**config.mk**
```make
export PLATFORM = asap7
export DESIGN_NAME = dbg_mem_arbiter_flat
export DESIGN_NICKNAME = d
export VERILOG_FILES = /design/src/rtl/dbg_mem_arbiter_if.sv /design/src/rtl/dbg_mem_arbiter.sv /design/src/flat_wrapper.sv
export SDC_FILE = /design/constraint.sdc
export NUM_CORES = 1
export LEC_CHECK = 0
export BUFFER_PORTS_ARGS = -buffer_cell BUFx4_ASAP7_75t_R
export CAP_MARGIN = 20
export CORE_ASPECT_RATIO = 1.75
export CORE_MARGIN = 0.5
export CORE_UTILIZATION = 42
export CORNER = BC
export CTS_BUF_LIST = BUFx4_ASAP7_75t_R BUFx8_ASAP7_75t_R BUFx16f_ASAP7_75t_R
export DETAILED_ROUTE_END_ITERATION = 8
export MAX_ROUTING_LAYER = M5
export PLACE_DENSITY = 0.8
export SLEW_MARGIN = 20
export SYNTH_ARGS = -nofsm -noshare
export SYNTH_HDL_FRONTEND = slang
export SYNTH_SLANG_ARGS = --single-unit
```
**constraint.sdc**
```tcl
# times in ps, capacitances in fF
create_clock -name CLK -period 220 [get_ports CLK]
set_clock_uncertainty 20 [all_clocks]
set_input_delay 55 -clock CLK [delete_from_list [all_inputs] [get_ports CLK]]
set_output_delay 55 -clock CLK [all_outputs]
set_load 1 [all_outputs]
```
**src/rtl/dbg_mem_arbiter_if.sv**
```systemverilog
// Bus bundle for dbg_mem_arbiter: the core load/store request port, the debug
// bridge request port, the shared data-memory port and the arbiter status.
//
// Handshake semantics (all sampled on the rising clock edge):
//   core_req/core_ack : core_req is a level held until core_ack is seen;
//                       core_ack is a one-cycle pulse and core_rdata is valid
//                       only while core_ack=1.
//   dbg_req/dbg_ack   : dbg_req is a level held until dbg_ack is seen; dbg_ack
//                       stays high (dbg_rdata/err stable) until dbg_req falls.
//   mem_req/mem_ready : mem_req and mem_* are registered and held constant
//                       until the memory answers with mem_ready=1 (mem_rdata
//                       valid in that same cycle) or the wait times out.
interface dbg_mem_arbiter_if #(
  parameter int AW = 32,
  parameter int DW = 32
);
  logic          dbg_halt;
  logic          core_req;
  logic          core_we;
  logic [AW-1:0] core_addr;
  logic [DW-1:0] core_wdata;
  logic          core_ack;
  logic [DW-1:0] core_rdata;
  logic          dbg_req;
  logic          dbg_we;
  logic [AW-1:0] dbg_addr;
  logic [DW-1:0] dbg_wdata;
  logic          dbg_ack;
  logic [DW-1:0] dbg_rdata;
  logic          err;
  logic          mem_req;
  logic          mem_we;
  logic [AW-1:0] mem_addr;
  logic [DW-1:0] mem_wdata;
  logic          mem_ready;
  logic [DW-1:0] mem_rdata;
  logic [1:0]    grant;
  logic [2:0]    arb_state;

  // Arbiter side
  modport master (
    input  dbg_halt, core_req, core_we, core_addr, core_wdata,
    input  dbg_req, dbg_we, dbg_addr, dbg_wdata,
    input  mem_ready, mem_rdata,
    output core_ack, core_rdata, dbg_ack, dbg_rdata, err,
    output mem_req, mem_we, mem_addr, mem_wdata, grant, arb_state
  );

  // Requesters / memory / observer side
  modport slave (
    output dbg_halt, core_req, core_we, core_addr, core_wdata,
    output dbg_req, dbg_we, dbg_addr, dbg_wdata,
    output mem_ready, mem_rdata,
    input  core_ack, core_rdata, dbg_ack, dbg_rdata, err,
    input  mem_req, mem_we, mem_addr, mem_wdata, grant, arb_state
  );
endinterface

```
**src/rtl/dbg_mem_arbiter.sv**
```systemverilog
// dbg_mem_arbiter: shares the single data-memory port between the core
// load/store unit and the debug bridge. One requester owns the port at a time;
// simultaneous requests alternate round-robin. A granted access that gets no
// mem_ready within MAX_WAIT cycles is aborted and reported with err=1.
module dbg_mem_arbiter #(
  parameter int AW       = 32,
  parameter int DW       = 32,
  parameter int MAX_WAIT = 16
) (
  input logic               CLK,
  input logic               RST,
  dbg_mem_arbiter_if.master bus
);

  localparam logic [2:0] S_IDLE     = 3'd0;
  localparam logic [2:0] S_ACC_CORE = 3'd1;
  localparam logic [2:0] S_ACC_DBG  = 3'd2;
  localparam logic [2:0] S_RSP_CORE = 3'd3;
  localparam logic [2:0] S_RSP_DBG  = 3'd4;

  // Counter is sized to hold MAX_WAIT itself so it never wraps.
  localparam int              CW        = $clog2(MAX_WAIT + 1);
  localparam logic [CW-1:0]   WAIT_LAST = CW'(MAX_WAIT - 1);

  logic [2:0]    state;
  logic [CW-1:0] wait_cnt;
  logic          last_grant;     // 1 = debug was served last, 0 = core
  logic          core_ack_q;
  logic [DW-1:0] core_rdata_q;
  logic          dbg_ack_q;
  logic [DW-1:0] dbg_rdata_q;
  logic          err_q;
  logic          mem_req_q;
  logic          mem_we_q;
  logic [AW-1:0] mem_addr_q;
  logic [DW-1:0] mem_wdata_q;
  logic [1:0]    grant_q;

  logic          core_elig;
  logic          dbg_elig;
  logic          pick_core;
  logic          acc_done;
  logic [DW-1:0] acc_rdata;

  // Arbitration choice and access-completion decode
  always_comb begin
    core_elig = bus.core_req & ~bus.dbg_halt;
    dbg_elig  = bus.dbg_req;
    // Core wins when alone, or when both ask and debug was served last.
    pick_core = core_elig & (~dbg_elig | last_grant);
    // Finish on mem_ready, or abort on the last permitted wait cycle.
    acc_done  = bus.mem_ready | (wait_cnt == WAIT_LAST);
    // Writes and aborted accesses return zero; reads pass data untouched.
    acc_rdata = (bus.mem_ready & ~mem_we_q) ? bus.mem_rdata : '0;
  end

  // Arbiter FSM with registered memory-side and response-side outputs
  always_ff @(posedge CLK) begin
    if (RST) begin
      state        <= S_IDLE;
      wait_cnt     <= '0;
      last_grant   <= 1'b1;
      core_ack_q   <= 1'b0;
      core_rdata_q <= '0;
      dbg_ack_q    <= 1'b0;
      dbg_rdata_q  <= '0;
      err_q        <= 1'b0;
      mem_req_q    <= 1'b0;
      mem_we_q     <= 1'b0;
      mem_addr_q   <= '0;
      mem_wdata_q  <= '0;
      grant_q      <= 2'b00;
    end else begin
      case (state)
        S_IDLE: begin
          if (core_elig || dbg_elig) begin
            mem_req_q <= 1'b1;
            wait_cnt  <= '0;
            err_q     <= 1'b0;
            if (pick_core) begin
              mem_we_q    <= bus.core_we;
              mem_addr_q  <= bus.core_addr;
              mem_wdata_q <= bus.core_wdata;
              grant_q     <= 2'b01;
              state       <= S_ACC_CORE;
            end else begin
              mem_we_q    <= bus.dbg_we;
              mem_addr_q  <= bus.dbg_addr;
              mem_wdata_q <= bus.dbg_wdata;
              grant_q     <= 2'b10;
              state       <= S_ACC_DBG;
            end
          end
        end

        S_ACC_CORE, S_ACC_DBG: begin
          // dbg_halt is deliberately ignored here: an issued access completes.
          if (!bus.mem_ready) begin
            wait_cnt <= wait_cnt + CW'(1);
          end
          if (acc_done) begin
            mem_req_q <= 1'b0;
            grant_q   <= 2'b00;
            err_q     <= ~bus.mem_ready;
            if (state == S_ACC_CORE) begin
              core_ack_q   <= 1'b1;
              core_rdata_q <= acc_rdata;
              state        <= S_RSP_CORE;
            end else begin
              dbg_ack_q   <= 1'b1;
              dbg_rdata_q <= acc_rdata;
              state       <= S_RSP_DBG;
            end
          end
        end

        S_RSP_CORE: begin
          // core_req is not looked at in the ack cycle, so no double issue.
          core_ack_q <= 1'b0;
          err_q      <= 1'b0;
          last_grant <= 1'b0;
          state      <= S_IDLE;
        end

        S_RSP_DBG: begin
          // The bridge is slow: keep the answer up until it drops its request.
          if (!bus.dbg_req) begin
            dbg_ack_q  <= 1'b0;
            err_q      <= 1'b0;
            last_grant <= 1'b1;
            state      <= S_IDLE;
          end
        end

        default: begin
          state <= S_IDLE;
        end
      endcase
    end
  end

  assign bus.core_ack   = core_ack_q;
  assign bus.core_rdata = core_rdata_q;
  assign bus.dbg_ack    = dbg_ack_q;
  assign bus.dbg_rdata  = dbg_rdata_q;
  assign bus.err        = err_q;
  assign bus.mem_req    = mem_req_q;
  assign bus.mem_we     = mem_we_q;
  assign bus.mem_addr   = mem_addr_q;
  assign bus.mem_wdata  = mem_wdata_q;
  assign bus.grant      = grant_q;
  assign bus.arb_state  = state;

endmodule
```
**src/flat_wrapper.sv**
```systemverilog
// flat-port wrapper written by rule: the top's interface ports become plain ports
module dbg_mem_arbiter_flat 
#(
  parameter int AW       = 32,
  parameter int DW       = 32,
  parameter int MAX_WAIT = 16
)
  (CLK, RST, bus_dbg_halt, bus_core_req, bus_core_we, bus_core_addr, bus_core_wdata, bus_dbg_req, bus_dbg_we, bus_dbg_addr, bus_dbg_wdata, bus_mem_ready, bus_mem_rdata, bus_core_ack, bus_core_rdata, bus_dbg_ack, bus_dbg_rdata, bus_err, bus_mem_req, bus_mem_we, bus_mem_addr, bus_mem_wdata, bus_grant, bus_arb_state);
  dbg_mem_arbiter_if #(.AW(AW), .DW(DW)) bus_i ();
  input logic CLK;
  input logic RST;
  input wire logic [$bits(bus_i.dbg_halt)-1:0] bus_dbg_halt;
  input wire logic [$bits(bus_i.core_req)-1:0] bus_core_req;
  input wire logic [$bits(bus_i.core_we)-1:0] bus_core_we;
  input wire logic [$bits(bus_i.core_addr)-1:0] bus_core_addr;
  input wire logic [$bits(bus_i.core_wdata)-1:0] bus_core_wdata;
  input wire logic [$bits(bus_i.dbg_req)-1:0] bus_dbg_req;
  input wire logic [$bits(bus_i.dbg_we)-1:0] bus_dbg_we;
  input wire logic [$bits(bus_i.dbg_addr)-1:0] bus_dbg_addr;
  input wire logic [$bits(bus_i.dbg_wdata)-1:0] bus_dbg_wdata;
  input wire logic [$bits(bus_i.mem_ready)-1:0] bus_mem_ready;
  input wire logic [$bits(bus_i.mem_rdata)-1:0] bus_mem_rdata;
  output wire logic [$bits(bus_i.core_ack)-1:0] bus_core_ack;
  output wire logic [$bits(bus_i.core_rdata)-1:0] bus_core_rdata;
  output wire logic [$bits(bus_i.dbg_ack)-1:0] bus_dbg_ack;
  output wire logic [$bits(bus_i.dbg_rdata)-1:0] bus_dbg_rdata;
  output wire logic [$bits(bus_i.err)-1:0] bus_err;
  output wire logic [$bits(bus_i.mem_req)-1:0] bus_mem_req;
  output wire logic [$bits(bus_i.mem_we)-1:0] bus_mem_we;
  output wire logic [$bits(bus_i.mem_addr)-1:0] bus_mem_addr;
  output wire logic [$bits(bus_i.mem_wdata)-1:0] bus_mem_wdata;
  output wire logic [$bits(bus_i.grant)-1:0] bus_grant;
  output wire logic [$bits(bus_i.arb_state)-1:0] bus_arb_state;
  assign bus_i.dbg_halt = bus_dbg_halt;
  assign bus_i.core_req = bus_core_req;
  assign bus_i.core_we = bus_core_we;
  assign bus_i.core_addr = bus_core_addr;
  assign bus_i.core_wdata = bus_core_wdata;
  assign bus_i.dbg_req = bus_dbg_req;
  assign bus_i.dbg_we = bus_dbg_we;
  assign bus_i.dbg_addr = bus_dbg_addr;
  assign bus_i.dbg_wdata = bus_dbg_wdata;
  assign bus_i.mem_ready = bus_mem_ready;
  assign bus_i.mem_rdata = bus_mem_rdata;
  assign bus_core_ack = bus_i.core_ack;
  assign bus_core_rdata = bus_i.core_rdata;
  assign bus_dbg_ack = bus_i.dbg_ack;
  assign bus_dbg_rdata = bus_i.dbg_rdata;
  assign bus_err = bus_i.err;
  assign bus_mem_req = bus_i.mem_req;
  assign bus_mem_we = bus_i.mem_we;
  assign bus_mem_addr = bus_i.mem_addr;
  assign bus_mem_wdata = bus_i.mem_wdata;
  assign bus_grant = bus_i.grant;
  assign bus_arb_state = bus_i.arb_state;
  dbg_mem_arbiter #(.AW(AW), .DW(DW), .MAX_WAIT(MAX_WAIT)) u_core (.CLK(CLK), .RST(RST), .bus(bus_i));
endmodule
```
**asap7_excerpts/config.mk**
```make
# Excerpt of asap7/config.mk
# A value set with ?= is a default, which the design's own settings replace.
export DONT_USE_CELLS          = *x1p*_ASAP7* *xp*_ASAP7*
export DONT_USE_CELLS          += SDF* ICG*
export PLACE_DENSITY ?= 0.60
export MIN_ROUTING_LAYER       ?= M2
export MIN_CLK_ROUTING_LAYER   ?= M4
export MAX_ROUTING_LAYER       ?= M7
```
**asap7_excerpts/tech.lef**
```lef
# Excerpt of asap7/lef/asap7_tech_1x_201209.lef
LAYER M1
  TYPE ROUTING ;
  DIRECTION VERTICAL ;
  PITCH 0.036 ;
  WIDTH 0.018 ;
END M1
LAYER M2
  TYPE ROUTING ;
  DIRECTION HORIZONTAL ;
  WIDTH 0.018 ;
  PITCH 0.045 0.036 ;
END M2
LAYER M3
  TYPE ROUTING ;
  DIRECTION VERTICAL ;
  PITCH 0.036 ;
  WIDTH 0.018 ;
END M3
LAYER M4
  TYPE ROUTING ;
  DIRECTION HORIZONTAL ;
  PITCH 0.048 ;
  WIDTH 0.024 ;
END M4
LAYER M5
  TYPE ROUTING ;
  DIRECTION VERTICAL ;
  PITCH 0.048 ;
  WIDTH 0.024 ;
END M5
LAYER M6
  TYPE ROUTING ;
  DIRECTION HORIZONTAL ;
  PITCH 0.064 ;
  WIDTH 0.032 ;
END M6
LAYER M7
  TYPE ROUTING ;
  DIRECTION VERTICAL ;
  PITCH 0.064 ;
  WIDTH 0.032 ;
  TYPE ROUTING ;
  DIRECTION VERTICAL ;
END M7
# Excerpt of asap7/lef/asap7sc7p5t_28_R_1x_220121a.lef
SITE asap7sc7p5t
  CLASS CORE ;
  SIZE 0.054 BY 0.270 ;
END asap7sc7p5t
```
**asap7_excerpts/setRC.tcl**
```tcl
# Excerpt of asap7/setRC.tcl
# kohm/um and fF/um, for estimates until the routed wires are extracted.
set_layer_rc -layer M2 -resistance 4.62311E-02 -capacitance 1.84542E-01
set_layer_rc -layer M3 -resistance 3.63251E-02 -capacitance 1.53955E-01
set_layer_rc -layer M4 -resistance 2.03083E-02 -capacitance 1.89434E-01
set_layer_rc -layer M5 -resistance 1.93005E-02 -capacitance 1.71593E-01
set_layer_rc -layer M6 -resistance 1.18619E-02 -capacitance 1.76146E-01
set_layer_rc -layer M7 -resistance 1.25311E-02 -capacitance 1.47030E-01
set_wire_rc -signal -resistance 3.23151E-02 -capacitance 1.73323E-01
set_wire_rc -clock -resistance 5.13971E-02 -capacitance 1.44549E-01
```
**asap7_excerpts/cells.lib**
```liberty
/* Excerpt of the cell library that the flow read, with its values unchanged. Cells: for some kinds
   of gate, the type with the most total area after synthesis (run 1). It also covers part of the
   worst setup path after synthesis (run 1). Some of that path's arcs have their delay table, with
   only the index points near the path's slews and loads. Of an arc's conditions, only those that
   set its delay on the path are kept. Units and nominal conditions, the same in each file, are
   given once. Other cells, attributes and tables are omitted. */
/* asap7/lib/NLDM/asap7sc7p5t_AO_RVT_FF_nldm_211120.lib.gz */
library (asap7sc7p5t_AO_RVT_FF_nldm_211120) {
  delay_model : table_lookup;
  capacitive_load_unit (1,ff);
  leakage_power_unit : "1pW";
  time_unit : "1ps";
  voltage_unit : "1V";
  input_threshold_pct_fall : 50;
  input_threshold_pct_rise : 50;
  nom_temperature : 0;
  nom_voltage : 0.77;
  output_threshold_pct_fall : 50;
  output_threshold_pct_rise : 50;
  slew_lower_threshold_pct_fall : 10;
  slew_lower_threshold_pct_rise : 10;
  slew_upper_threshold_pct_fall : 90;
  slew_upper_threshold_pct_rise : 90;
  operating_conditions (PVT_0P77V_0C) {
    process : 1;
    temperature : 0;
    voltage : 0.77;
  }
  lu_table_template (delay_template_7x7_x1) {
    variable_1 : input_net_transition;
    variable_2 : total_output_net_capacitance;
  }
  cell (AO21x1_ASAP7_75t_R) {
    area : 0.08748;
    leakage_power () {
      value : 82.0151;
    }
    pin (Y) {
      direction : output;
      function : "(A1 * A2) + (B)";
      max_capacitance : 46.08;
      timing () {
        related_pin : "A2";
        timing_sense : positive_unate;
        timing_type : combinational;
        cell_fall (delay_template_7x7_x1) {
          index_1 ("10, 20");
          index_2 ("0.72, 1.44, 2.88");
          values ( \
            "14.8948, 17.0571, 20.8193", \
            "17.4909, 19.6835, 23.4778" \
          );
        }
      }
    }
    pin (A1) {
      direction : input;
      capacitance : 0.620008;
    }
    pin (A2) {
      direction : input;
      capacitance : 0.634173;
    }
    pin (B) {
      direction : input;
      capacitance : 0.634463;
    }
  }
}
/* asap7/lib/NLDM/asap7sc7p5t_INVBUF_RVT_FF_nldm_220122.lib.gz */
library (asap7sc7p5t_INVBUF_RVT_FF_nldm_211120) {
  lu_table_template (delay_template_7x7_x1) {
    variable_1 : input_net_transition;
    variable_2 : total_output_net_capacitance;
  }
  cell (BUFx2_ASAP7_75t_R) {
    area : 0.0729;
    pin (Y) {
      direction : output;
      function : "A";
      max_capacitance : 92.16;
      timing () {
        related_pin : "A";
        timing_sense : positive_unate;
        timing_type : combinational;
        cell_fall (delay_template_7x7_x1) {
          index_1 ("10, 20, 40");
          index_2 ("2.88, 5.76, 11.52");
          values ( \
            "17.2451, 21.0313, 27.9712", \
            "20.3794, 24.1683, 31.066", \
            "25.2633, 29.1814, 36.1697" \
          );
        }
      }
    }
    pin (A) {
      direction : input;
      capacitance : 0.577042;
    }
  }
  cell (INVx1_ASAP7_75t_R) {
    area : 0.04374;
    leakage_power () {
      value : 32.6162;
    }
    pin (Y) {
      direction : output;
      function : "!A";
      max_capacitance : 46.08;
    }
    pin (A) {
      direction : input;
      capacitance : 0.683716;
    }
  }
}
/* asap7/lib/NLDM/asap7sc7p5t_OA_RVT_FF_nldm_211120.lib.gz */
library (asap7sc7p5t_OA_RVT_FF_nldm_211120) {
  lu_table_template (delay_template_7x7_x1) {
    variable_1 : input_net_transition;
    variable_2 : total_output_net_capacitance;
  }
  cell (OA211x2_ASAP7_75t_R) {
    area : 0.11664;
    leakage_power () {
      value : 109.87;
    }
    pin (Y) {
      direction : output;
      function : "(A1 * B * C) + (A2 * B * C)";
      max_capacitance : 92.16;
      timing () {
        related_pin : "B";
        timing_sense : positive_unate;
        timing_type : combinational;
        when : "(A1 * A2 * C)";
        cell_fall (delay_template_7x7_x1) {
          index_1 ("5, 10, 20, 40");
          index_2 ("2.88, 5.76");
          values ( \
            "28.4498, 33.0229", \
            "30.0301, 34.6137", \
            "33.1619, 37.7473", \
            "40.0897, 44.6696" \
          );
        }
      }
    }
    pin (A1) {
      direction : input;
      capacitance : 0.541166;
    }
    pin (A2) {
      direction : input;
      capacitance : 0.570419;
    }
    pin (B) {
      direction : input;
      capacitance : 0.437017;
    }
    pin (C) {
      direction : input;
      capacitance : 0.447261;
    }
  }
}
/* asap7/lib/NLDM/asap7sc7p5t_SIMPLE_RVT_FF_nldm_211120.lib.gz */
library (asap7sc7p5t_SIMPLE_RVT_FF_nldm_250407) {
  lu_table_template (delay_template_7x7) {
    variable_1 : input_net_transition;
    variable_2 : total_output_net_capacitance;
  }
  cell (NAND2x1_ASAP7_75t_R) {
    area : 0.08748;
    pin (Y) {
      direction : output;
      function : "(!A) + (!B)";
      max_capacitance : 46.08;
      timing () {
        related_pin : "A";
        timing_sense : negative_unate;
        timing_type : combinational;
        cell_rise (delay_template_7x7) {
          index_1 ("10, 20, 40");
          index_2 ("0.72, 1.44, 2.88");
          values ( \
            "9.39398, 11.4082, 15.3268", \
            "12.2943, 14.6909, 18.764", \
            "16.4925, 19.5726, 24.8797" \
          );
        }
      }
    }
    pin (A) {
      direction : input;
      capacitance : 1.07898;
    }
    pin (B) {
      direction : input;
      capacitance : 1.08055;
    }
  }
}
/* asap7/lib/NLDM/asap7sc7p5t_SEQ_RVT_FF_nldm_220123.lib */
library (asap7sc7p5t_SEQ_RVT_FF_nldm_220123) {
  cell (DFFHQNx1_ASAP7_75t_R) {
    area : 0.2916;
    leakage_power () {
      value : 150.698;
    }
    pin (QN) {
      direction : output;
      function : "IQN";
      max_capacitance : 46.08;
    }
    pin (CLK) {
      direction : input;
      capacitance : 0.52201;
    }
    pin (D) {
      direction : input;
      capacitance : 0.62135;
    }
    ff (IQN,IQNN) {
      clocked_on : "CLK";
      next_state : "!D";
    }
  }
}
```
# Use of the excerpt's cells after synthesis (run 1)

Instances and area:

| cell                          | number | area of all instances (µm²) |
|---|---|---|
| DFFHQNx1                      | 144    | 41.990 |
| AO21x1                        | 171    | 14.959 |
| OA211x2                       | 70     | 8.165 |
| INVx1                         | 146    | 6.386 |
| BUFx2                         | 60     | 4.374 |
| NAND2x1                       | 42     | 3.674 |
| types not in the excerpt (23) | 261    | 25.515 |
| all cells                     | 894    | 105.063 |

# Slew, load and delay along the worst setup path after synthesis (run 1)

Ideal clock, no wire load.

Path kind: input-to-reg
Arrival at the input port: 55.0 ps

Arc by arc:

| cell    | pins    | transitions  | slew at the input (ps) | fanout | load (fF) | cell delay (ps) | arrival at the output (ps) |
|---|---|---|---|---|---|---|---|
| INVx1   | A -> Y  | rise -> fall | 0.0                    | 3      | 2.46      | 7.1             | 62.1 |
| OA211x2 | B -> Y  | fall -> fall | 12.7                   | 5      | 2.88      | 30.9            | 93.0 |
| BUFx2   | A -> Y  | fall -> fall | 14.9                   | 10     | 5.77      | 22.6            | 115.6 |
| BUFx2   | A -> Y  | fall -> fall | 17.4                   | 10     | 5.75      | 23.3            | 138.9 |
| AO21x1  | A2 -> Y | fall -> fall | 17.4                   | 1      | 0.63      | 16.5            | 155.5 |
| OR4x1   | D -> Y  | fall -> fall | 7.1                    | 1      | 1.05      | 27.1            | 182.6 |
| NAND2x1 | A -> Y  | fall -> rise | 11.8                   | 1      | 0.62      | 9.6             | 192.2 |

Arrival time: 192.2 ps
Required time: 184.6 ps
Slack: -7.6 ps

==> load_flow_metrics.sql, run 1 <==
INSERT INTO impl_metrics (metric_group, metric, value, unit) VALUES
('synthesis', 'fraction_of_synthesized_cell_area_in_xor_and_xnor_cells', '0.00305', ''),
('finish', 'syn_to_final_growth', '61.8', '%'),
('routing', 'wl_m4', '274', 'um'),
('sta', 'final_period_minus_worst_setup_slack', '236', 'ps'),
('synthesis', 'synth_fp_nets', '1062', ''),
('clock_network', 'cts.htree.levels', '4', ''),
('global_routing', 'grt_pass1_vias', '9868', ''),
('pwr', 'static_power_due_to_leakage', '125', 'nW'),
('finish', 'drive_gt1_frac', '0.593', ''),
('floorplanning', 'num_io_pins', '306', ''),
('routing', 'dr_total_vias', '10000', ''),
('clock_network', 'cts_tree', 'built', ''),
('clock_network', 'longest_clk_path_bufs', '2', ''),
('synthesis', 'synthMostInstantiatedCell', 'AO21x1', ''),
('routing', 'routed_wl', '2950', 'um'),
('floorplanning', 'design.die.area', '284', 'um2'),
('routing', 'drtAntennaViolNets', '0', ''),
('clock_network', 'clock-root-buffer', 'BUFx4', ''),
('worst_setup_path', 'critical_path.endpoint_type', 'output port', ''),
('outcome', 'outcome', 'finished, violations left', ''),
('sta', 'final_critical_path_setup_slack', '-15.8', 'ps'),
('place', 'place.port_buffers', '305', ''),
('floorplanning', 'dieWidth', '13.0', 'um'),
('synthesis', 'synth_simple_gate_area_frac', '0.202', ''),
('global_routing', 'track_usage', '0.162', ''),
('synthesis', 'compound_cell_area_share_of_the_yosys_netlist', '0.273', ''),
('synthesis', 'synthFlopType', 'DFFHQNx1', ''),
('sta', 'hold_viol_final', '0', ''),
('floorplanning', 'die_height', '21.9', 'um'),
('routing', 'drt-initial-drc-count', '148', ''),
('sta', 'tightest_slew', '89.8', 'ps'),
('synthesis', 'ys_async_sr_fraction', '0', ''),
('synthesis', 'synth_top_area_cell', 'DFFHQNx1', ''),
('place', 'hpwl', '1850', 'um'),
('global_routing', 'grt_pass1_wl', '4500', 'um'),
('worst_setup_path', 'cp_slowest_stage_delay', '45', 'ps'),
('synthesis', 'syn_avg_cell_area', '0.118', 'um2'),
('sta', 'setup-violations-final', '17', ''),
('worst_setup_path', 'path_cells', 'BUFx6f -> INVx5 -> BUFx6f', ''),
('routing', 'number_of_drc_violations_after_detailed_routing', '0', ''),
('worst_setup_path', 'cp-start-kind', 'flop', ''),
('sta', 'grt_setup_unrepaired', 'true', ''),
('synthesis', 'yosysUniqueCellTypes', '29', ''),
('worst_setup_path', 'crit_type', 'flop to output port', ''),
('worst_setup_path', 'critical_path.slowest_cell', 'DFFHQNx2', ''),
('place', 'place_congestion', '0.591', ''),
('global_routing', 'grt_max_degree', '45', ''),
('synthesis', 'netlist_area', '105', 'um2'),
('finish', 'post_layout_nonfiller_instances', '1610', ''),
('synthesis', 'synth.top_cell.area_share', '0.400', ''),
('global_routing', 'grt-ovfl-total', '0', ''),
('routing', 'wl_m2', '943', 'um'),
('min_path', 'holdCritPathClass', 'input pin to flop', ''),
('clock_network', 'cts.clk_slew.worst_paths', '11', 'ps'),
('run', 'maxCapViolCount', '0', ''),
('floorplanning', 'fp.coreArea', '247', 'um2'),
('routing', 'detailroute.wirelength.m3', '1590', 'um'),
('worst_setup_path', 'critical-path-top-cell-by-count', 'BUFx6f', ''),
('finish', 'n_antenna_cell', '0', ''),
('sta', 'slew_headroom', '0.719', ''),
('synthesis', 'main_combinational_cell_family_by_area_after_synthesis', 'compound AO/OA/AOI/OAI gates', ''),
('clock_network', 'sink_count', '144', ''),
('worst_setup_path', 'cp.required', '145', 'ps'),
('floorplanning', 'floorplan.rows', '77', ''),
('outcome', 'violations_in_the_final_reports', 'setup timing', ''),
('synthesis', 'post_synth_main_area_contributors', 'DFFHQNx1, AO21x1, OA211x2, INVx1, AND2x2', ''),
('place', 'place.detailed.instances', '1319', ''),
('sta', 'maxClockFrequency', '4240', 'MHz'),
('synthesis', 'proportion_of_synthesized_chip_area_in_sequential_cells', '0.400', ''),
('synthesis', 'synth.ff_latch_count', '144', ''),
('worst_setup_path', 'arrival', '161', 'ps');
## final timing paths
check                                                     startpoint                               endpoint  slack, ps  depth (start not counted)
worst min register to register       u_core.bus.mem_req$_SDFFE_PP0P_        u_core.bus.mem_req$_SDFFE_PP0P_         26                          2
worst min-delay path                               bus_core_addr[17]   u_core.bus.mem_addr[17]$_SDFFE_PP0P_          4                          4
worst max register to register  u_core.bus.arb_state[1]$_SDFFE_PP0P_  u_core.bus.mem_wdata[27]$_SDFFE_PP0P_         -4                          6
worst max-delay path            u_core.bus.arb_state[2]$_SDFFE_PP0P_                       bus_arb_state[2]        -16                          3
## cell usage in the layout (no fill, tap or decap), types with 2 or more instances in the layout
master | netlist | final
AO21x1 | 171 | 171
BUFx4 | 0 | 171
DFFHQNx1 | 144 | 143
BUFx3 | 8 | 142
INVx1 | 146 | 133
BUFx2 | 60 | 133
BUFx4f | 0 | 130
OA211x2 | 70 | 70
AND2x2 | 69 | 69
NOR2x1 | 42 | 42
NAND2x1 | 42 | 41
AND3x1 | 39 | 38
OA21x2 | 36 | 36
BUFx6f | 4 | 32
AND3x2 | 30 | 31
BUFx16f | 0 | 17
INVx2 | 0 | 15
OR3x1 | 7 | 7
AOI21x1 | 5 | 5
AO32x1 | 4 | 4
BUFx8 | 0 | 4
INVx3 | 0 | 2
OR4x1 | 2 | 2
AND5x1 | 2 | 2
BUFx12f | 3 | 2
## flip-flops by register name (all words and copies together) (netlist names)
name and cells:
u_core.bus.arb_state 3, u_core.last_grant 1, u_core.bus.mem_addr 32, u_core.bus.mem_req 1, u_core.bus.core_ack 1, u_core.bus.core_rdata 32, u_core.bus.mem_we 1, u_core.bus.grant 2
u_core.bus.dbg_ack 1, u_core.wait_cnt 5, u_core.bus.err 1, u_core.bus.dbg_rdata 32, u_core.bus.mem_wdata 32
## cell type report
cell class              count  area [um2]
inverters                 146        6.63
multi-input cells         529        50.3
clock buffers              25        6.56
flip-flops and latches    144        42.0
clock inverters             5       0.306
repair buffers            607        59.7
well taps                 154        4.49
fillers                  1092        77.0
## cells by family (layout without fill, tap and decap cells)
| kind of cell | after synthesis | in the layout |
|---|---|---|
| buffers and inverters | 221 | 783 |
| XOR/XNOR | 2 | 2 |
| AND/OR/NAND/NOR | 236 | 236 |
| AO/OA/AOI/OAI | 291 | 291 |
| flip-flops | 144 | 144 |
## critical path, delay by kind of cell, from the launching register on
family	cells	cell delay [ps]
buffers and inverters	3	35
DFF	1	45
## power breakdown
group          switching (mW)  internal (mW)
registers               0.105           1.51
clock network           0.442          0.874
logic                    1.17           1.62
## through the flow
stage / setup TNS, ps / hold WS, ps / total power, mW / util / setup WS [ps]
4_1_cts: -73.5 / 1.10 / 5.53 / 0.667 / -17.5
2_1_floorplan: -53.4 / 17.9 / 3.23 / - / -1.78
5_1_grt: -387 / 0.746 / 5.88 / 0.688 / -22.4
3_5_place_dp: -679 / 19.5 / 3.96 / 0.563 / -14.1
6_report: -47.9 / 4.40 / 5.72 / 0.688 / -15.8
3_3_place_gp: -668 / 19.8 / 3.95 / 0.563 / -14.3
## per-layer routing
layer | share of wire | global-route usage
M2 | 0.32 | 0.234
M4 | 0.093 | 0.0456
M5 | 0.049 | 0.0482
M7 | 0 | -
M3 | 0.54 | 0.274
M6 | 0 | -
## repair_timing
| action | in CTS | in global routing |
|---|---|---|
| setup endpoints to repair | 109 | 167 |
| resized for setup | 111 | 72 |
| gates cloned | 0 | 3 |
| setup buffers | 87 | 40 |
| hold endpoints to repair | 135 | 0 |
| pin swaps | 0 | 3 |
| hold buffers | 133 | 0 |
Power figures use the tool's default switching activity.
==> run 2: changes to the inputs <==
--- a/config.mk
+++ b/config.mk
@@ -8,7 +8,6 @@
 export BUFFER_PORTS_ARGS = -buffer_cell BUFx4_ASAP7_75t_R
 export CAP_MARGIN = 20
 export CORE_ASPECT_RATIO = 1.75
-export CORE_MARGIN = 0.5
 export CORE_UTILIZATION = 42
 export CORNER = BC
 export CTS_BUF_LIST = BUFx4_ASAP7_75t_R BUFx8_ASAP7_75t_R BUFx16f_ASAP7_75t_R
==> run 2 against run 1 <==
Effect of this change: the flow still finishes with violations (setup timing); setup slack better by 2.2 ps; sequential power hardly changed; critical path depth stayed put; largest cell class unchanged; final cell count is 0.68% lower; critical endpoint unchanged; power is 0.54% lower; wire length is 2.7% higher; via count is 2.1% lower.
==> load_flow_metrics.sql, run 2 (same netlist as run 1, synthesis figures left out) <==
INSERT INTO impl_metrics (metric_group, metric, value, unit) VALUES
('finish', 'final_cell_mix', 'AO21x1, BUFx4, DFFHQNx1', ''),
('place', 'place.detailed.instances', '1329', ''),
('sta', 'maxClockFrequency', '4280', 'MHz'),
('global_routing', 'grt_pass1_vias', '9607', ''),
('routing', 'drt-initial-drc-count', '157', ''),
('worst_setup_path', 'crit_type', 'flop to output port', ''),
('sta', 'final_critical_path_setup_slack', '-13.5', 'ps'),
('routing', 'wl_m4', '325', 'um'),
('place', 'hpwl', '2040', 'um'),
('clock_network', 'sink_count', '144', ''),
('finish', 'drive_gt1_frac', '0.589', ''),
('routing', 'detailroute.wirelength.m3', '1560', 'um'),
('floorplanning', 'design.die.area', '320', 'um2'),
('finish', 'post_layout_nonfiller_instances', '1599', ''),
('min_path', 'holdCritPathClass', 'input pin to flop', ''),
('floorplanning', 'dieWidth', '14.0', 'um'),
('clock_network', 'cts.htree.levels', '4', ''),
('pwr', 'power_density', '33700', 'mW/mm2'),
('routing', 'number_of_drc_violations_after_detailed_routing', '0', ''),
('floorplanning', 'initial_core_util', '0.425', ''),
('routing', 'firstDrtPassIters', '4', ''),
('sta', 'final_period_minus_worst_setup_slack', '234', 'ps'),
('sta', 'hold_viol_final', '0', ''),
('routing', 'detail_route.wl_per_cell', '1.89', 'um'),
('worst_setup_path', 'cp-start-kind', 'flop', ''),
('finish', 'layout.nets', '1601', ''),
('routing', 'dr_total_vias', '9823', ''),
('routing', 'drtAntennaViolNets', '0', ''),
('pwr', 'power.ir.vdd_worst', '10800', 'uV'),
('global_routing', 'grt-ovfl-total', '0', ''),
('finish', 'syn_to_final_growth', '60.6', '%'),
('sta', 'grt_setup_unrepaired', 'true', ''),
('global_routing', 'grt_pass1_wl', '4580', 'um'),
('floorplanning', 'die_height', '22.9', 'um'),
('run', 'maxCapViolCount', '0', ''),
('clock_network', 'longest_clk_path_bufs', '2', ''),
('worst_setup_path', 'cp.required', '145', 'ps'),
('finish', 'filler_cell_count', '1128', ''),
('place', 'place.port_buffers', '305', ''),
('clock_network', 'cts_tree', 'built', ''),
('routing', 'routed_wl', '3030', 'um'),
('outcome', 'outcome', 'finished, violations left', ''),
('clock_network', 'cts_made_buffers', '17', ''),
('worst_setup_path', 'worstPathMaxFanout', '4', ''),
('finish', 'n_antenna_cell', '0', ''),
('sta', 'drv_slew', '0', ''),
('sta', 'setup_tns_final', '-125', 'ps'),
('sta', 'slew_headroom', '0.720', ''),
('global_routing', 'track_usage', '0.146', ''),
('global_routing', 'grt_max_degree', '55', ''),
('worst_setup_path', 'critical_path.endpoint_type', 'output port', ''),
('floorplanning', 'fp.coreArea', '247', 'um2'),
('sta', 'worst_hold_slack_after_final_layout', '3.38', 'ps'),
('floorplanning', 'num_io_pins', '306', ''),
('outcome', 'violations_in_the_final_reports', 'setup timing', ''),
('place', 'place_congestion', '0.607', ''),
('clock_network', 'cts.clk_slew.worst_paths', '11', 'ps'),
('routing', 'drt-vias-per-instance', '6.14', ''),
('routing', 'wl_m2', '979', 'um'),
('floorplanning', 'floorplan.rows', '77', ''),
('clock_network', 'clock-root-buffer', 'BUFx4', ''),
('sta', 'tightest_slew', '89.5', 'ps'),
('clock_network', 'worstSkewPairLatency', '79', 'ps'),
('sta', 'setup-violations-final', '37', ''),
('sta', 'min_period_over_period', '1.06', ''),
('pwr', 'static_power_due_to_leakage', '122', 'nW'),
('worst_setup_path', 'arrival', '159', 'ps');
-- run 2: power breakdown --
group          switching (mW)  internal (mW)
Clock                   0.434          0.866
Sequential              0.103           1.51
Combinational            1.17           1.61
Total                    1.70           3.99
-- run 2: routing by layer --
layer | track usage | part of all wire
M4 | 0.0544 | 0.11
M7 | - | 0
M3 | 0.239 | 0.51
M2 | 0.204 | 0.32
M6 | - | 0
M5 | 0.0505 | 0.055
-- run 2: layout make-up --
cell class                      instances  area, um2  area share
Clock buffer                           26       6.52      0.0386
Multi-Input combinational cell        530       50.5       0.299
Clock inverter                          5      0.335     0.00199
Inverter                              146       6.56      0.0389
Timing Repair Buffer                  594       58.3       0.346
Sequential cell                       144       42.0       0.249
Tap cell                              154       4.49      0.0266
-- run 2: per-stage QoR --
| step | total power, mW | cell area, um2 | setup slack (ps) | util |
|---|---|---|---|---|
| floorplan | 3.23 | 105 | -1.78 | - |
| global placement | 4.02 | 140 | -9.85 | 0.567 |
| detailed placement | 4.03 | 140 | -10.2 | 0.567 |
| CTS | 5.59 | 165 | -15.5 | 0.669 |
| global route | 5.86 | 169 | -19.4 | 0.683 |
| finish | 5.69 | 169 | -13.5 | 0.683 |
-- run 2: path summary, 6_finish.rpt --
check                                       startpoint                                    end  slack, ps  cells after the start
hold reg to reg       u_core.bus.grant[1]$_SDFFE_PP0P_       u_core.bus.grant[1]$_SDFFE_PP0P_         26                      2
setup reg to reg  u_core.bus.arb_state[0]$_SDFFE_PP0P_  u_core.bus.dbg_rdata[28]$_SDFFE_PP0P_         -8                      9
hold / removal                      bus_core_wdata[27]  u_core.bus.mem_wdata[27]$_SDFFE_PP0P_          3                      4
setup / recovery  u_core.bus.arb_state[2]$_SDFFE_PP0P_                       bus_arb_state[2]        -14                      3
-- run 2: critical path, stage by stage (launching register included) --
cell	delay, ps
DFFHQNx1	39
BUFx3	19
INVx3	8
BUFx6f	12
-- run 2: what timing repair did --
| item | CTS | global route |
|---|---|---|
| setup buffers | 78 | 27 |
| endpoints found under the setup margin | 132 | 204 |
| hold buffers | 132 | 2 |
| hold endpoints to repair | 136 | 2 |
| cloned | 0 | 1 |
| pin swaps | 1 | 2 |
| resized for setup | 130 | 37 |
==> run 3: changes to the inputs <==
--- a/config.mk
+++ b/config.mk
@@ -13,8 +13,8 @@
 export CTS_BUF_LIST = BUFx4_ASAP7_75t_R BUFx8_ASAP7_75t_R BUFx16f_ASAP7_75t_R
 export DETAILED_ROUTE_END_ITERATION = 8
 export MAX_ROUTING_LAYER = M5
-export PLACE_DENSITY = 0.8
-export SLEW_MARGIN = 20
+export PLACE_DENSITY = 0.77
+export SLEW_MARGIN = 40
 export SYNTH_ARGS = -nofsm -noshare
 export SYNTH_HDL_FRONTEND = slang
 export SYNTH_SLANG_ARGS = --single-unit
==> constraint.sdc (replaced) <==
# times in ps, capacitances in fF
create_clock -name CLK -period 230 [get_ports CLK]
set_clock_uncertainty 20 [all_clocks]
set_input_delay 57.5 -clock CLK [delete_from_list [all_inputs] [get_ports CLK]]
set_output_delay 57.5 -clock CLK [all_outputs]
set_load 1 [all_outputs]
==> run 3 against run 2 <==
Effect of this change: the run still ends with setup timing unresolved; wire length fell by 4.4%; sequential share of layout area rose by 1.1 points; via count fell by 3.6%; register-to-register slack improved by 7 ps; count of clock-buffer cells in the layout fell by 4; final area fell by 4.3%; global-route usage fell by 0.49 points; first-iteration DRC count fell by 5.1%; final cell count fell by 4.1%; setup slack improved by 12 ps; non-clock buffer count fell by 66; critical endpoint is now u_core.bus.core_rdata[27]$_SDFFE_PP0P_; largest cell class is now multi-input gates.
==> load_flow_metrics.sql, run 3 (same netlist as run 1, synthesis figures left out) <==
INSERT INTO impl_metrics (metric_group, metric, value, unit) VALUES
('place', 'place.port_buffers', '305', ''),
('outcome', 'outcome', 'finished, violations left', ''),
('global_routing', 'grt-ovfl-total', '0', ''),
('finish', 'final_cell_mix', 'BUFx4, AO21x1, INVx1', ''),
('routing', 'drt-initial-drc-count', '149', ''),
('finish', 'mostFrequentLayoutCell', 'BUFx4', ''),
('pwr', 'total_power', '5.21', 'mW'),
('worst_setup_path', 'cp.required', '279', 'ps'),
('sta', 'worst_hold_slack_after_final_layout', '6.33', 'ps'),
('pwr', 'power_density', '32300', 'mW/mm2'),
('routing', 'firstDrtPassIters', '4', ''),
('place', 'dp_worst_setup_slack', '-1.38', 'ps'),
('floorplanning', 'num_io_pins', '306', ''),
('pwr', 'power.net_switching', '1.56', 'mW'),
('finish', 'regArea', '42.0', 'um2'),
('sta', 'final_critical_path_setup_slack', '-1.47', 'ps'),
('run', 'maxCapViolCount', '0', ''),
('clock_network', 'cts_made_buffers', '17', ''),
('worst_setup_path', 'path_cells', 'BUFx6f -> BUFx6f -> NAND2x2 -> OR2x2 -> AO21x2 -> BUFx12f -> NAND2x1 -> AND3x2', ''),
('finish', 'syn_to_final_growth', '53.7', '%'),
('sta', 'hold_viol_final', '0', ''),
('floorplanning', 'dieWidth', '14.0', 'um'),
('worst_setup_path', 'reg2reg_slack', '-1', 'ps'),
('global_routing', 'track_usage', '0.142', ''),
('pwr', 'p_clk_frac', '0.243', ''),
('finish', 'n_antenna_cell', '0', ''),
('sta', 'maxClockFrequency', '4320', 'MHz'),
('finish', 'multi_input_area', '50.9', 'um2'),
('worst_setup_path', 'critical_path.endpoint_type', 'flop', ''),
('clock_network', 'cts.htree.levels', '4', ''),
('worst_setup_path', 'critical_path.slowest_cell', 'DFFHQNx2', ''),
('worst_setup_path', 'cp_slowest_stage_delay', '46', 'ps'),
('finish', 'layout.nets', '1534', ''),
('routing', 'drt-vias-per-instance', '6.18', ''),
('sta', 'slew_headroom', '0.740', ''),
('floorplanning', 'fp.coreArea', '247', 'um2'),
('sta', 'grt_setup_unrepaired', 'true', ''),
('floorplanning', 'initial_core_util', '0.425', ''),
('pwr', 'power_switching_share', '0.299', ''),
('clock_network', 'clock-root-buffer', 'BUFx4', ''),
('pwr', 'static_power_due_to_leakage', '112', 'nW'),
('worst_setup_path', 'crit_type', 'flop to flop', ''),
('worst_setup_path', 'critical-path-top-cell-by-count', 'BUFx6f', ''),
('global_routing', 'grt_pass1_vias', '9060', ''),
('place', 'place_congestion', '0.611', ''),
('finish', 'final_cell_area', '161', 'um2'),
('min_path', 'holdCritPathClass', 'input pin to flop', ''),
('pwr', 'intPower', '3.66', 'mW'),
('floorplanning', 'floorplan.rows', '77', ''),
('sta', 'setup-violations-final', '1', ''),
('global_routing', 'grt_max_degree', '39', ''),
('routing', 'dr_total_vias', '9472', ''),
('pwr', 'seq_power_share', '0.297', ''),
('global_routing', 'grt_pass1_wl', '4450', 'um'),
('clock_network', 'longest_clk_path_bufs', '2', ''),
('sta', 'min_period_over_period', '1.01', ''),
('clock_network', 'cts.clk_slew.worst_paths', '11', 'ps'),
('routing', 'routed_wl', '2900', 'um'),
('worst_setup_path', 'cp-start-kind', 'flop', ''),
('routing', 'drtAntennaViolNets', '0', ''),
('clock_network', 'sink_count', '144', ''),
('finish', 'drive_gt1_frac', '0.573', ''),
('routing', 'number_of_drc_violations_after_detailed_routing', '0', ''),
('sta', 'drv_slew', '0', ''),
('worst_setup_path', 'arrival', '281', 'ps'),
('clock_network', 'worstSkewPairLatency', '80', 'ps'),
('sta', 'final_period_minus_worst_setup_slack', '231', 'ps'),
('floorplanning', 'die_height', '22.9', 'um'),
('finish', 'filler_cell_count', '1210', ''),
('finish', 'layout.core_utilization', '0.654', ''),
('outcome', 'violations_in_the_final_reports', 'setup timing', ''),
('routing', 'detail_route.wl_per_cell', '1.89', 'um'),
('place', 'hpwl', '2060', 'um'),
('pwr', 'share_comb_of_total_power', '0.460', ''),
('pwr', 'power.ir.vdd_worst', '12000', 'uV'),
('place', 'instance_area_after_placement', '139', 'um2'),
('clock_network', 'cts_tree', 'built', ''),
('worst_setup_path', 'worstPathMaxFanout', '32', ''),
('floorplanning', 'design.die.area', '320', 'um2'),
('sta', 'tightest_slew', '83.3', 'ps');
run 3: worst paths after layout:
check                                                     startpoint                                      to  depth (start not counted)
worst max-delay path            u_core.bus.arb_state[2]$_SDFFE_PP0P_  u_core.bus.core_rdata[27]$_SDFFE_PP0P_                          8
worst min-delay path                                     bus_dbg_req         u_core.bus.dbg_ack$_SDFFE_PP0P_                          3
worst max register to register  u_core.bus.arb_state[2]$_SDFFE_PP0P_  u_core.bus.core_rdata[27]$_SDFFE_PP0P_                          8
worst min register to register      u_core.bus.grant[0]$_SDFFE_PP0P_        u_core.bus.grant[0]$_SDFFE_PP0P_                          2
run 3: cell type report:
type,count,share of cell area
sequential,144,0.260
multi-input combinational,529,0.315
tap,154,0.0278
clock inverter,10,0.00379
inverter,146,0.0399
timing repair buffer,528,0.313
clock buffer,22,0.0396
run 3: critical path: cells and delay by family (launching register included):
kind | cells | cell delay [ps]
AOI/OAI and AO/OA | 1 | 26
buffers and inverters | 3 | 51
DFF | 1 | 46
and+or+nand+nor | 4 | 63
run 3: through the flow:
step,TNS (ps),instances
global route,-53.9,1533
detailed placement,-3.94,1319
floorplan,0,894
CTS,0,1492
global placement,0,1319
finish,-1.47,1533
run 3: what timing repair did:
| item | CTS | global route |
|---|---|---|
| hold buffers | 133 | 4 |
| gates resized for setup | 12 | 41 |
| pin swaps | 0 | 1 |
| hold endpoints to repair | 132 | 5 |
| setup buffers | 9 | 37 |
| setup endpoints to repair | 7 | 123 |
run 3: layer usage:
layer	global-route usage	wire, um	up-vias
M1	-	-	3878
M2	0.202	951	4813
M3	0.225	1460	628
M4	0.0598	327	153
M5	0.0454	154	0
M6	-	0	0
M7	-	0	-
run 3: power groups by stage:
stage          logic, mW  registers [mW]  clock network [mW]
6_report            2.40            1.55                1.27
5_1_grt             2.50            1.56                1.32
4_1_cts             2.33            1.55                1.28
3_5_place_dp        2.23            1.59                   0
3_3_place_gp        2.22            1.59                   0
2_1_floorplan       1.52            1.56                   0
